<file path="config.mk">
export PLATFORM = asap7
export DESIGN_NAME = entrada_io
export DESIGN_NICKNAME = d
export VERILOG_FILES = /design/src/rtl/entrada_io.sv
export SDC_FILE = /design/constraint.sdc
export NUM_CORES = 1
export LEC_CHECK = 0
export ABC_AREA = 1
export BUFFER_PORTS_ARGS = -buffer_cell BUFx4_ASAP7_75t_R
export CAP_MARGIN = 20
export CORE_MARGIN = 1
export CORE_UTILIZATION = 40
export CORNER = WC
export DETAILED_ROUTE_END_ITERATION = 12
export PLACE_DENSITY = 0.62
export SYNTH_ARGS = -nofsm -noshare
export SYNTH_HDL_FRONTEND = slang
export SYNTH_SLANG_ARGS = --single-unit
</file>
<file path="constraint.sdc">
# times in ps, capacitances in fF
create_clock -name clock -period 470 [get_ports clock]
set_input_delay 23.5 -clock clock [delete_from_list [all_inputs] [get_ports clock]]
set_output_delay 23.5 -clock clock [all_outputs]
set_load 1 [all_outputs]
</file>
<file path="src/rtl/entrada_io.sv">
// IN-instruction input port: stalls the PC, waits for a debounced button press, latches switches.
// Optional: define ENTRADA_SINAL_EN to sign-extend the captured switch value instead of zero-extend.
module entrada_io #(
  parameter int unsigned LARGURA_CHAVES = 16,
  parameter int unsigned DEB_CICLOS     = 50000
) (
  input  logic                      clock,
  input  logic                      reset,
  input  logic                      pedido_in,
  input  logic [LARGURA_CHAVES-1:0] chaves,
  input  logic                      botao,
  output logic [31:0]               dados_io,
  output logic                      pronto,
  output logic                      parado,
  output logic                      aguardando
);

  localparam int unsigned CntW = $clog2(DEB_CICLOS);
  localparam logic [CntW-1:0] CntMax = CntW'(DEB_CICLOS - 1);

  typedef enum logic [1:0] {
    StOcioso,
    StSolta,
    StEspera,
    StCaptura
  } estado_e;

  estado_e estado_q, estado_d;

  logic                      botao_s1_q, botao_s2_q;
  logic [LARGURA_CHAVES-1:0] chaves_s1_q, chaves_s2_q;
  logic [CntW-1:0]           cnt_q, cnt_d;
  logic                      botao_deb_q, botao_deb_d;
  logic                      botao_ant_q;
  logic [31:0]               dados_q, dados_d;
  logic [31:0]               chaves_ext;
  logic                      subida;
  logic                      captura;

  // Two-flop synchronisers for the asynchronous board inputs.
  always_ff @(posedge clock or posedge reset) begin
    if (reset) begin
      botao_s1_q  <= 1'b0;
      botao_s2_q  <= 1'b0;
      chaves_s1_q <= '0;
      chaves_s2_q <= '0;
    end else begin
      botao_s1_q  <= botao;
      botao_s2_q  <= botao_s1_q;
      chaves_s1_q <= chaves;
      chaves_s2_q <= chaves_s1_q;
    end
  end

  // Level changes are accepted only after DEB_CICLOS consecutive mismatching cycles.
  always_comb begin
    cnt_d       = cnt_q;
    botao_deb_d = botao_deb_q;
    if (botao_s2_q != botao_deb_q) begin
      if (cnt_q == CntMax) begin
        botao_deb_d = botao_s2_q;
        cnt_d       = '0;
      end else begin
        cnt_d = cnt_q + CntW'(1);
      end
    end else begin
      cnt_d = '0;
    end
  end

  assign subida = botao_deb_q & ~botao_ant_q;

  if (LARGURA_CHAVES == 32) begin : g_sem_ext
    assign chaves_ext = chaves_s2_q;
  end else begin : g_ext
`ifdef ENTRADA_SINAL_EN
    assign chaves_ext = {{(32 - LARGURA_CHAVES){chaves_s2_q[LARGURA_CHAVES-1]}}, chaves_s2_q};
`else
    assign chaves_ext = {{(32 - LARGURA_CHAVES){1'b0}}, chaves_s2_q};
`endif
  end

  always_comb begin
    estado_d = estado_q;
    captura  = 1'b0;
    unique case (estado_q)
      StOcioso: begin
        if (pedido_in) begin
          estado_d = botao_deb_q ? StSolta : StEspera;
        end
      end
      // Button was already held when the request arrived: wait for release first.
      StSolta: begin
        if (!pedido_in) begin
          estado_d = StOcioso;
        end else if (!botao_deb_q) begin
          estado_d = StEspera;
        end
      end
      StEspera: begin
        if (!pedido_in) begin
          estado_d = StOcioso;
        end else if (subida) begin
          estado_d = StCaptura;
          captura  = 1'b1;
        end
      end
      StCaptura: estado_d = StOcioso;
      default:   estado_d = StOcioso;
    endcase
  end

  assign dados_d = captura ? chaves_ext : dados_q;

  always_ff @(posedge clock or posedge reset) begin
    if (reset) begin
      estado_q    <= StOcioso;
      cnt_q       <= '0;
      botao_deb_q <= 1'b0;
      botao_ant_q <= 1'b0;
      dados_q     <= '0;
    end else begin
      estado_q    <= estado_d;
      cnt_q       <= cnt_d;
      botao_deb_q <= botao_deb_d;
      botao_ant_q <= botao_deb_q;
      dados_q     <= dados_d;
    end
  end

  assign dados_io   = dados_q;
  assign pronto     = (estado_q == StCaptura);
  assign parado     = pedido_in && (estado_q != StCaptura);
  assign aguardando = (estado_q == StEspera) || (estado_q == StSolta);

endmodule

</file>
=== Word-level counts from Yosys, hierarchy flattened ===
Cells that the tools add are included.

* Register bits after elaboration: 70
* Output and inout port bits: 35

* $add $sub $neg: 1
* Eq/ne operators: 9
* Muxes and demuxes: 12
* Bitwise logic cells: 2
* Reduce and logical (&&, ||, !) cells: 5

{| class="wikitable"
|+ Operator list
! cell !! number
|-
| $mux W16 || 2
|-
| $add A16 B1 Y16 const B || 1
|-
| $eq A16 B16 Y1 const B || 1
|-
| $mux W2 || 6
|-
| $pmux W2 S4 || 1
|-
| $ne A3 B3 Y1 const B || 2
|-
| $eq A2 B2 Y1 const B || 2
|-
| $ne A2 B2 Y1 const B || 2
|-
| $mux W1 || 3
|-
| $reduce_and A3 Y1 || 1
|-
| $eq A2 B1 Y1 const B || 1
|-
| $logic_not A2 Y1 || 1
|-
| $reduce_and A2 Y1 || 1
|-
| $and A1 B1 Y1 || 1
|-
| $logic_and A1 B1 Y1 || 1
|-
| $logic_or A1 B1 Y1 || 1
|-
| $ne A1 B1 Y1 || 1
|-
| $not A1 Y1 || 1
|}

=== Depth between registers and ports, before layout ===
Gate-level depths: netlist of run 1.

* Word-level depth: 5
* Mapped depth: 7
* Mapped depth without buffers: 6

=== Least setup slack after synthesis of run 1 ===
OpenSTA, ideal clock, no wires.

* Path type: register to register
* Start point: register estado_q[1]
* End point: register dados_q[0], in the netlist dados_io[0]
* Library setup time: 37.1 ps
* Arrival time: 303.7 ps
* Required time: 432.9 ps
* Slack: 129.2 ps
* Cell stages (with the launch flop): 8
* Path buffers: 1
* Clock period less this slack: 340.8 ps
* Cell sequence: DFFASRHQNx1 -> INVx3 -> AND3x4 -> INVx2 -> NOR2x2 -> BUFx12f -> NOR2x2 -> AOI21x1

* Longest elaborated chain between the ends: 2

{| class="wikitable"
|+ RTL lines
! item !! RTL line !! source
|-
| start, declared || 28 || <nowiki>estado_e estado_q, estado_d;</nowiki>
|-
| start signal, assigned || 117 || <nowiki>estado_q <= StOcioso;</nowiki>
|-
| start signal, assigned || 123 || <nowiki>estado_q <= estado_d;</nowiki>
|-
| $eq A2 B2 Y1 || 86 || <nowiki>unique case (estado_q)</nowiki>
|-
| $mux W1 || 86 ||
|-
| end signal, assigned || 127 || <nowiki>dados_q <= dados_d;</nowiki>
|-
| end, declared || 35 || <nowiki>logic [31:0] dados_q, dados_d;</nowiki>
|}

Every way passes these cells.
A chain may end at the register's enable or synchronous reset.

=== Worst setup path after layout of run 1 ===
* Start point: register estado_q[1]
* End point: register dados_q[6], in the netlist dados_io[6]

The elaborated chain is that of the path after synthesis.

==> results.txt, run 1 <==
Die area - 163 um^2
Most frequent cells in the layout - DFFASRHQNx1, TIEHIx1, INVx1
Endpoints failing setup - 0
CTS tree - done
Tot Pwr - 244 uW
Crit path from - estado_q[1]
First-pass GRT wire length - 1.20 mm
Initial Util - 41.1%
Post-cts sizing count - 0
Max-cap check violation count - 0
Synth Area per Inst - 0.154 um^2
Endpoint, Worst Hold - chaves_s1_q[2]
CP max FO - 13
Post-layout minimum cycle time - 395 ps
Pre-CTS setup slack - 80.4 ps
Final hold violation count - 0
WL M2 - 254 um
Leakage - 0.577 uW
Status - complete, no violations
Filler cells - 624
Die height - 12.8 um
FF-to-FF Start - estado_q[1]
Final nets - 492
HP Class - in -> reg
Reg2reg setup slack - 75 ps
Unrepaired setup endpoints after global routing - false
Worst vdd ir - 2.56 mV
CTS clock-pin slew for the worst setup and hold paths - 36 ps
RR Endpoint - dados_io[6]
Post-synthesis sequential area ratio - 57.4%
Num rows - 39
Hold depth - 4
Fraction of layout cells with a size suffix above 1 - 28.3%
Ys Warns - 1
Post-layout util - 53.7%
Largest net degree at the start of global routing - 42
Placer Congestion - 0.508
Synth-to-layout area growth - 30.7%
Tcrit/Tclk final - 84.0%
Worst slew pin tran - 134 ps
CP startpoint kind - flip-flop
First DRT Iteration DRCs - 49
Total global-route track usage - 5.72%
Total length of routed M3 wires - 355 um
CP Capture Type - flip-flop
Die width - 12.8 um
Clock skew - 5.96 ps
P per Cell Area - 4050 nW/um^2
Number of top-level pins - 55
Yosys reg bits - 70
CTS Buffer Depth - 2
Clock root cell - BUFx4
Setup TNS - 0 ps
Clk Latency, worst-skew pair - 91 ps
H-tree depth - 3
Post-DP HPWL - 511 um
Fin. max-slew vios - 0
CP required - 530 ps
Post-DRT Antenna Nets - 0
Vias in the first global route - 2880
CTS buffer count - 9
Setup ws final - 75.4 ps
Core area - 113 um^2
Synth cell types - 24
DRC errors left - 0
Worst hold margin - 18.4 ps
R2R depth - 7
WL final - 694 um
Cell Area, Synth - 46.2 um^2
Slew HR - 58.2%
CP arrival - 455 ps
DR WL/cell - 1.25 um
Crit Path Class - reg -> reg
Clk sinks - 70
PortBufs - 38
Gr ovfl total - 0
# diodes - 0
Min-delay src - chaves[2]
Syn Inst Count - 301
Vias/cell - 5.12
Fmax - 2.53 GHz
M4 Wirelength - 46 um
Initial DRT Pass Iterations - 2
Vias post-DR - 2839
[what timing repair did]
item | 4_1_cts | 5_1_grt
hold endpoints to repair | 47 | 0
setup buffers | 0 | 0
hold buffers | 54 | 0
setup endpoints to repair | 0 | 0
[layer usage]
metal  share of wire [%]  vias to the layer above  track usage (%)
M5                   5.3                        0             2.93
M7                     0                        -                0
M4                   6.6                       49             1.99
M6                     0                        0                0
M1                     -                     1128                -
M2                    37                     1552             11.5
M3                    51                      110             11.8
[cell type report]
cell class | instances | area [um^2] | area share [%]
clock inverters | 3 | 0.292 | 0.483
flip-flops and latches | 70 | 26.5 | 43.9
multi-input cells | 147 | 15.0 | 24.8
tie cells | 86 | 3.76 | 6.22
repair buffers | 96 | 8.21 | 13.6
inverters | 62 | 2.81 | 4.66
well taps | 78 | 2.27 | 3.76
clock buffers | 13 | 1.57 | 2.61
[sequential cells by signal, indices dropped and copies added (netlist names)]
register     flops
botao_deb_q      1
botao_s1_q       1
botao_ant_q      1
cnt_q           16
dados_io        16
botao_s2_q       1
estado_q         2
chaves_s2_q     16
chaves_s1_q     16
[synthesized netlist by cell type (all sizes together)]
master	instances	area (um^2)
AND3	6	0.642
TIELO	1	0.0437
AND2	5	0.437
NAND2	33	2.95
AO21	8	0.700
NAND3	4	0.642
OAI21	6	0.700
NOR2	55	5.16
DFFASRHQN	70	26.5
XNOR2	1	0.160
XOR2	4	0.642
INV	62	2.78
OR4	1	0.102
TIEHI	1	0.0437
BUF	20	1.87
NOR3	1	0.160
AOI21	23	2.68
[power by group]
| group | internal, uW | switching, uW |
|---|---|---|
| registers | 99.5 | 5.23 |
| clock network | 51.0 | 49.4 |
| logic | 19.6 | 19.2 |
| total | 170 | 73.9 |
[per-stage QoR]
step,std cells,area (um^2)
3_3_place_gp,485,54.6
4_1_cts,555,60.4
5_1_grt,555,60.4
2_1_floorplan,385,49.9
6_report,555,60.4
3_5_place_dp,485,54.6
[logic make-up (layout without fill, tap and decap cells)]
family	Yosys count	count (layout)	share of synthesized area [%]
AOI/OAI and AO/OA	37	37	8.83
buffers and inverters	82	174	10.1
and+or+nand+nor	105	105	21.8
DFF	70	70	57.4
xor gates and xnor gates	5	5	1.73
other	2	86	0.189
[worst max-delay path, stage by stage, from the launching register on]
cell and delay, ps:
DFFASRHQNx1 126, INVx3 26, AND3x4 45, INVx2 16, NOR2x2 34, BUFx5 64, NOR2x1 27, AOI21x1 20
[worst max path at each step]
stage                       end  slack, ps  depth (start not counted)
floorplan           botao_ant_q        127                          1
global placement    dados_io[3]         87                          7
detailed placement  dados_io[8]         80                          7
CTS                 dados_io[8]         75                          7
global route        dados_io[5]         62                          7
finish              dados_io[6]         75                          7
(Power assumes the default switching activity.)
==> run 2: changes to the inputs <==
--- a/config.mk
+++ b/config.mk
@@ -12,7 +12,7 @@
 export CORE_UTILIZATION = 40
 export CORNER = WC
 export DETAILED_ROUTE_END_ITERATION = 12
-export PLACE_DENSITY = 0.62
+export PLACE_DENSITY = 0.64
 export SYNTH_ARGS = -nofsm -noshare
 export SYNTH_HDL_FRONTEND = slang
 export SYNTH_SLANG_ARGS = --single-unit
==> constraint.sdc (replaced) <==
# times in ps, capacitances in fF
create_clock -name clock -period 334 [get_ports clock]
set_input_delay 16.7 -clock clock [delete_from_list [all_inputs] [get_ports clock]]
set_output_delay 16.7 -clock clock [all_outputs]
set_load 1 [all_outputs]
==> results.txt, run 2 (synthesis results as in run 1) <==
Clock root cell - BUFx4
Post-layout util - 58.4% (+4.7 points)
Comb pwr share - 21.9% (+5.9 points)
Fmax - 2.85 GHz (+12%)
CP Capture Type - flip-flop
Status - finished with violations
Largest net degree at the start of global routing - 32 (-24%)
Die width - 12.8 um (unchanged)
Power Internal - 255 uW (+50%)
Tcrit/Tclk final - 105% (+21 points)
CP max stage cell - DFFASRHQNx1
WL final - 757 um (+9.1%)
Post-layout minimum cycle time - 351 ps (-43.7 ps)
Setup TNS - -171 ps (-171 ps)
Die area - 163 um^2 (unchanged)
R2R depth - 8 (+1)
Die height - 12.8 um (unchanged)
Vias post-DR - 2965 (+4.4%)
WL M2 - 271 um (+6.7%)
Leakage - 0.724 uW (+25%)
Number of cells after detailed placement - 507 (+4.5%)
Crit Path Class - reg -> reg
Final nets - 533 (+8.3%)
HP Class - in -> reg
Total global-route track usage - 6.16% (+0.44 points)
Synth-to-layout area growth - 42.1%
H-tree depth - 3 (unchanged)
Endpoints failing setup - 17 (+17)
First-pass GRT wire length - 1.29 mm (+7.2%)
First DRT Iteration DRCs - 111 (+130%)
Num rows - 39 (unchanged)
CP required - 397 ps (-134 ps)
Sw Ratio - 31.0% (+0.77 points)
Failing checks - setup timing
Gr ovfl total - 0 (unchanged)
Post-DP HPWL - 532 um (+4.1%)
CP arrival - 413 ps (-41 ps)
Most frequent cells in the layout - BUFx2, DFFASRHQNx1, TIEHIx1
Post-DRT Antenna Nets - 0 (unchanged)
CP max FO - 7 (-6)
DR WL/cell - 1.27 um (+1.6%)
# diodes - 0 (unchanged)
Worst vdd ir - 4.84 mV (+89%)
Clock skew - 6.55 ps (+0.594 ps)
Hold depth - 4 (unchanged)
Net Sw Power - 115 uW (+56%)
P per Cell Area - 5650 nW/um^2 (+40%)
Final hold violation count - 0 (unchanged)
Clk pwr share - 39.2% (-1.9 points)
Sequential power share - 38.9% (-4.0 points)
Post-Layout Cell Count - 596 (+7.4%)
CTS buffer count - 9 (unchanged)
Worst hold margin - 11.1 ps (-7.27 ps)
CTS clock-pin slew for the worst setup and hold paths - 37 ps (about the same)
Fraction of layout cells with a size suffix above 1 - 36.3% (+8.0 points)
Placer Congestion - 0.534 (+5.2%)
Clk sinks - 70 (unchanged)
CTS Buffer Depth - 2 (unchanged)
Setup ws final - -16.9 ps (-92.3 ps)
Initial DRT Pass Iterations - 3 (+1)
Number of top-level pins - 55 (unchanged)
CTS tree - done
CP startpoint kind - flip-flop
Slew HR - 55.0% (-3.2 points)
Vias in the first global route - 2914 (+1.2%)
Vias/cell - 4.97 (-2.7%)
Fin. max-slew vios - 0 (unchanged)
Ordered list of cells on the worst path - INVx3 > AND3x4 > INVx3 > NOR2x2 > BUFx12f > BUFx12f > NOR2x2 > AOI21x1
Initial Util - 41.1% (unchanged)
Unrepaired setup endpoints after global routing - true
Worst slew pin tran - 144 ps (+10.3 ps)
Max-cap check violation count - 0 (unchanged)
Total length of routed M3 wires - 409 um (+15%)
M4 Wirelength - 42 um (-8.7%)
Core area - 113 um^2 (unchanged)
PortBufs - 38 (unchanged)
Crit path largest cell delay - 111 ps (-15 ps)
DRC errors left - 0 (unchanged)
Clk Latency, worst-skew pair - 92 ps (about the same)
Commonest non-fill, non-tap cell in the layout - BUFx2
==> run 2: changes by cell type in the layout (fill, tap and decap cells not counted), moves of 3 or more <==
cell	before	now
BUFx12f	0	4
NOR2x1	49	39
BUFx4	47	44
BUFx2	56	79
BUFx3	1	10
NOR2x2	6	16
BUFx6f	0	7
==> run 2: worst max-delay path: cells and delay by family (launching register included) <==
| kind | cells | cell delay [ps] |
|---|---|---|
| simple gates | 3 | 89 |
| flops | 1 | 111 |
| compound gates | 1 | 19 |
| buf+inv | 4 | 101 |
==> run 2: repair_timing <==
action                     4_1_cts  5_1_grt
setup endpoints to repair        7       30
hold endpoints to repair        47        0
hold buffers                    54        0
gates resized for setup         17       17
cloned                           1        0
pin swaps                        3        9
setup buffers                   11        7
==> run 2: layout make-up <==
cell class | count | area (um^2)
tap | 78 | 2.27
tie | 86 | 3.76
fill | 576 | 46.9
clock inverter | 4 | 0.627
sequential | 70 | 26.5
multi-input combinational | 147 | 15.7
timing repair buffer | 137 | 12.5
clock buffer | 12 | 1.50
inverter | 62 | 2.83
==> run 2: metal layers <==
layer | share of wire (%) | vias to the layer above | GRT usage (%)
M1 | - | 1210 | -
M2 | 36 | 1617 | 12.7
M3 | 54 | 95 | 12.7
M4 | 5.5 | 43 | 2.21
M5 | 4.5 | 0 | 2.66
M6 | 0 | 0 | 0
M7 | 0 | - | 0
==> run 2: power groups by stage <==
stage                     Sequential, uW  Clock, uW  Combinational [uW]
after floorplan                      151          0                35.4
after global placement               148          0                54.9
after detailed placement             148          0                55.3
after CTS                            144        148                78.5
after global routing                 145        155                86.0
final                                144        145                81.3
==> run 2: through the flow <==
step / area [um^2] / setup WS (ps) / total power [uW]
6_report: 65.7 / -16.9 / 371
2_1_floorplan: 50.0 / -5.88 / 186
4_1_cts: 64.4 / -14.7 / 371
5_1_grt: 65.7 / -28.5 / 386
3_3_place_gp: 56.4 / 0.874 / 203
3_5_place_dp: 56.4 / 2.01 / 204
==> run 2: path summary, 6_finish.rpt <==
path	start	end	slack (ps)
worst max-delay path	estado_q[1]	dados_io[12]	-17
worst min-delay path	botao	botao_s1_q	11
worst max register to register	estado_q[1]	dados_io[12]	-17
worst min register to register	chaves_s1_q[8]	chaves_s2_q[8]	65
max in group asynchronous	reset	dados_io[10]	184
min in group asynchronous	reset	chaves_s1_q[15]	16
==> run 3: changes to the inputs <==
--- a/config.mk
+++ b/config.mk
@@ -5,14 +5,14 @@
 export SDC_FILE = /design/constraint.sdc
 export NUM_CORES = 1
 export LEC_CHECK = 0
-export ABC_AREA = 1
 export BUFFER_PORTS_ARGS = -buffer_cell BUFx4_ASAP7_75t_R
 export CAP_MARGIN = 20
 export CORE_MARGIN = 1
 export CORE_UTILIZATION = 40
 export CORNER = WC
 export DETAILED_ROUTE_END_ITERATION = 12
-export PLACE_DENSITY = 0.64
+export PLACE_DENSITY = 0.65
+export SETUP_SLACK_MARGIN = 20.0
 export SYNTH_ARGS = -nofsm -noshare
 export SYNTH_HDL_FRONTEND = slang
 export SYNTH_SLANG_ARGS = --single-unit
==> results.txt, run 3 <==
Status - finished with violations
Failing checks - setup timing
Top cells by count, synth - DFFASRHQNx1, INVx1, NAND2x1, BUFx2, OA21x2
Max-cap check violation count - 0 (unchanged)
Crit path from - cnt_q[3]
Slew HR - 56.9% (+2.0 points)
Synth Area per Inst - 0.172 um^2 (+12%)
Post-DRT Antenna Nets - 0 (unchanged)
Placer Congestion - 0.557 (+4.4%)
H-tree depth - 3 (unchanged)
Largest net degree at the start of global routing - 32 (unchanged)
First-pass GRT wire length - 1.18 mm (-8.8%)
Ys flop type - DFFASRHQNx1
First DRT Iteration DRCs - 63 (-43%)
Post-layout minimum cycle time - 385 ps (+34.4 ps)
Clk Latency, worst-skew pair - 96 ps (+4 ps)
Clk pwr share - 42.6% (+3.4 points)
Fin. max-slew vios - 0 (unchanged)
Synth-to-layout area growth - 50.3%
Yosys reg bits - 70 (unchanged)
HP Class - in -> async
Post-DP Area - 51.1 um^2 (-9.3%)
Synth top area cells - DFFASRHQNx1, NAND2x1, INVx1
CTS clock-pin slew for the worst setup and hold paths - 59 ps (+22 ps)
Initial DRT Pass Iterations - 2 (-1)
Sequential power share - 45.4% (+6.5 points)
Reg2reg setup slack - -51 ps (-34 ps)
Clock skew - 9.37 ps (+2.82 ps)
Leakage - 0.663 uW (-8.4%)
Filler cells - 465 (-19%)
Fmax - 2.60 GHz (-8.9%)
Setup ws final - -51.2 ps (-34.4 ps)
Number of cells after detailed placement - 442 (-13%)
Initial Util - 41.4% (+0.30 points)
DR WL/cell - 1.31 um (+3.2%)
Power Internal - 209 uW (-18%)
Synth cell types - 26 (+8.3%)
Post-layout util - 62.2% (+3.8 points)
Gr ovfl total - 0 (unchanged)
Worst setup path endpoint - cnt_q[9]
Clock root cell - BUFx2
CTS tree - done
Crit Path Class - reg -> reg
Die area - 144 um^2 (-12%)
Final hold violation count - 0 (unchanged)
Ys Warns - 1 (unchanged)
Die height - 12.0 um (-5.9%)
Die width - 12.0 um (-5.9%)
CP startpoint kind - flip-flop
Cell Area, Synth - 40.0 um^2 (-14%)
CTS Buffer Depth - 2 (unchanged)
Core area - 96.6 um^2 (-14%)
Syn Inst Count - 233 (-23%)
CP required - 403 ps (+6 ps)
DRC errors left - 0 (unchanged)
Most frequent cells in the layout - BUFx2, DFFASRHQNx1, TIEHIx1
WL M2 - 242 um (-11%)
Vias in the first global route - 2748 (-5.7%)
Net Sw Power - 92.9 uW (-19%)
M4 Wirelength - 50 um (+19%)
Worst slew pin tran - 138 ps (-6.24 ps)
Total global-route track usage - 6.29% (+0.12 points)
Tcrit/Tclk final - 115% (+10 points)
WL final - 713 um (-5.8%)
Vias/cell - 5.11 (+2.7%)
Post-synth ARST share - 100% (unchanged)
Sw Ratio - 30.7% (-0.27 points)
Fraction of layout cells with a size suffix above 1 - 46.6% (+10 points)
Worst vdd ir - 1.95 mV (-60%)
Area of the multi-input gates - 10.1 um^2 (-36%)
R2R depth - 4 (-4)
CTS buffer count - 9 (unchanged)
CP arrival - 454 ps (+41 ps)
Unrepaired setup endpoints after global routing - true
Clk sinks - 70 (unchanged)
FF-to-FF Start - cnt_q[3]
Endpoints failing setup - 18 (+1)
# diodes - 0 (unchanged)
Vias post-DR - 2779 (-6.3%)
Post-synthesis sequential area ratio - 66.4% (+9.0 points)
CP max FO - 4 (-3)
Comb pwr share - 12.1% (-9.8 points)
Tot Pwr - 302 uW (-18%)
Number of top-level pins - 55 (unchanged)
Num rows - 36 (-7.7%)
Total length of routed M3 wires - 378 um (-7.6%)
RR Endpoint - cnt_q[9]
Post-Layout Inst Area - 60.1 um^2 (-8.6%)
Top-count cell post-synth - DFFASRHQNx1
Post-Layout Cell Count - 544 (-8.7%)
Final nets - 487 (-8.6%)
PortBufs - 38 (unchanged)
Post-DP HPWL - 462 um (-13%)
Commonest non-fill, non-tap cell in the layout - BUFx2
FF+latch area - 26.5 um^2 (unchanged)
Yosys top cell by area - DFFASRHQNx1
P per Cell Area - 5030 nW/um^2 (-11%)
CP Capture Type - flip-flop
Post-synth top area share - 66.4% (+9.0 points)
## run 3: changes by cell type after synthesis, sizes merged, moves of 4 or more
cell	change
AO21	-7
OR4	+7
AND3	+4
AOI21	-22
OR3	+4
NAND2	-8
NOR2	-53
NAND3	-4
INV	-19
OA21	+17
## run 3: how the worst min path moves through the flow
stage,end,slack (ps),cells past startpoint
after CTS,chaves_s1_q[11],0.004,4
after global routing,chaves_s1_q[5],-0.05,4
after detailed placement,chaves_s1_q[9],35,1
final,chaves_s1_q[5],4,4
after floorplan,botao_s1_q,-2,0
after global placement,chaves_s1_q[0],35,1
## run 3: worst max-delay path, cell delays in order, from the launching register on
cell	delay, ps
DFFASRHQNx1	110
OR5x1	93
OR4x1	72
XOR2x2	56
AND2x2	28
## run 3: area by class of cell
cell class	instances	share of cell area, %
inverters	43	3.23
clock buffers	12	2.06
multi-input cells	95	16.8
repair buffers	162	23.0
well taps	72	3.49
tie cells	86	6.26
flip-flops and latches	70	44.2
clock inverters	4	1.04
## run 3: logic make-up (layout without fill, tap and decap cells)
family / after synthesis / in the layout / share of synthesized area, %
flip-flops: 70 / 70 / 66.4
AO/OA/AOI/OAI: 29 / 29 / 8.17
XOR/XNOR: 4 / 4 / 1.61
other: 2 / 86 / 0.219
AND/OR/NAND/NOR: 62 / 62 / 14.5
buffers and inverters: 66 / 221 / 9.08
## run 3: repair_timing
item	in CTS	in global routing
hold endpoints to repair	48	3
pin swaps	18	10
resized for setup	24	5
endpoints found under the setup margin	32	33
gates cloned	2	0
hold buffers	69	3
setup buffers	9	3
## run 3: power groups by stage
stage / logic (uW) / clock network, uW / registers, uW
floorplan: 16.0 / 0 / 142
global placement: 22.6 / 0 / 141
detailed placement: 22.8 / 0 / 142
CTS: 35.0 / 130 / 137
global route: 38.7 / 136 / 138
finish: 36.5 / 129 / 137
## run 3: through the flow
step	hold slack [ps]	setup slack, ps	setup TNS [ps]
2_1_floorplan	-2.16	-83.9	-486
3_3_place_gp	35.2	-39.3	-363
3_5_place_dp	35.3	-46.5	-430
4_1_cts	0.00397	-49.8	-483
5_1_grt	-0.0468	-59.6	-791
6_report	3.99	-51.2	-531
## run 3: routing by layer
metal  GRT usage [%]  share of wire, %
M7                 0                 0
M4              2.09               7.0
M3              13.4                53
M2              12.0                34
M6                 0                 0
M5              3.34               5.8
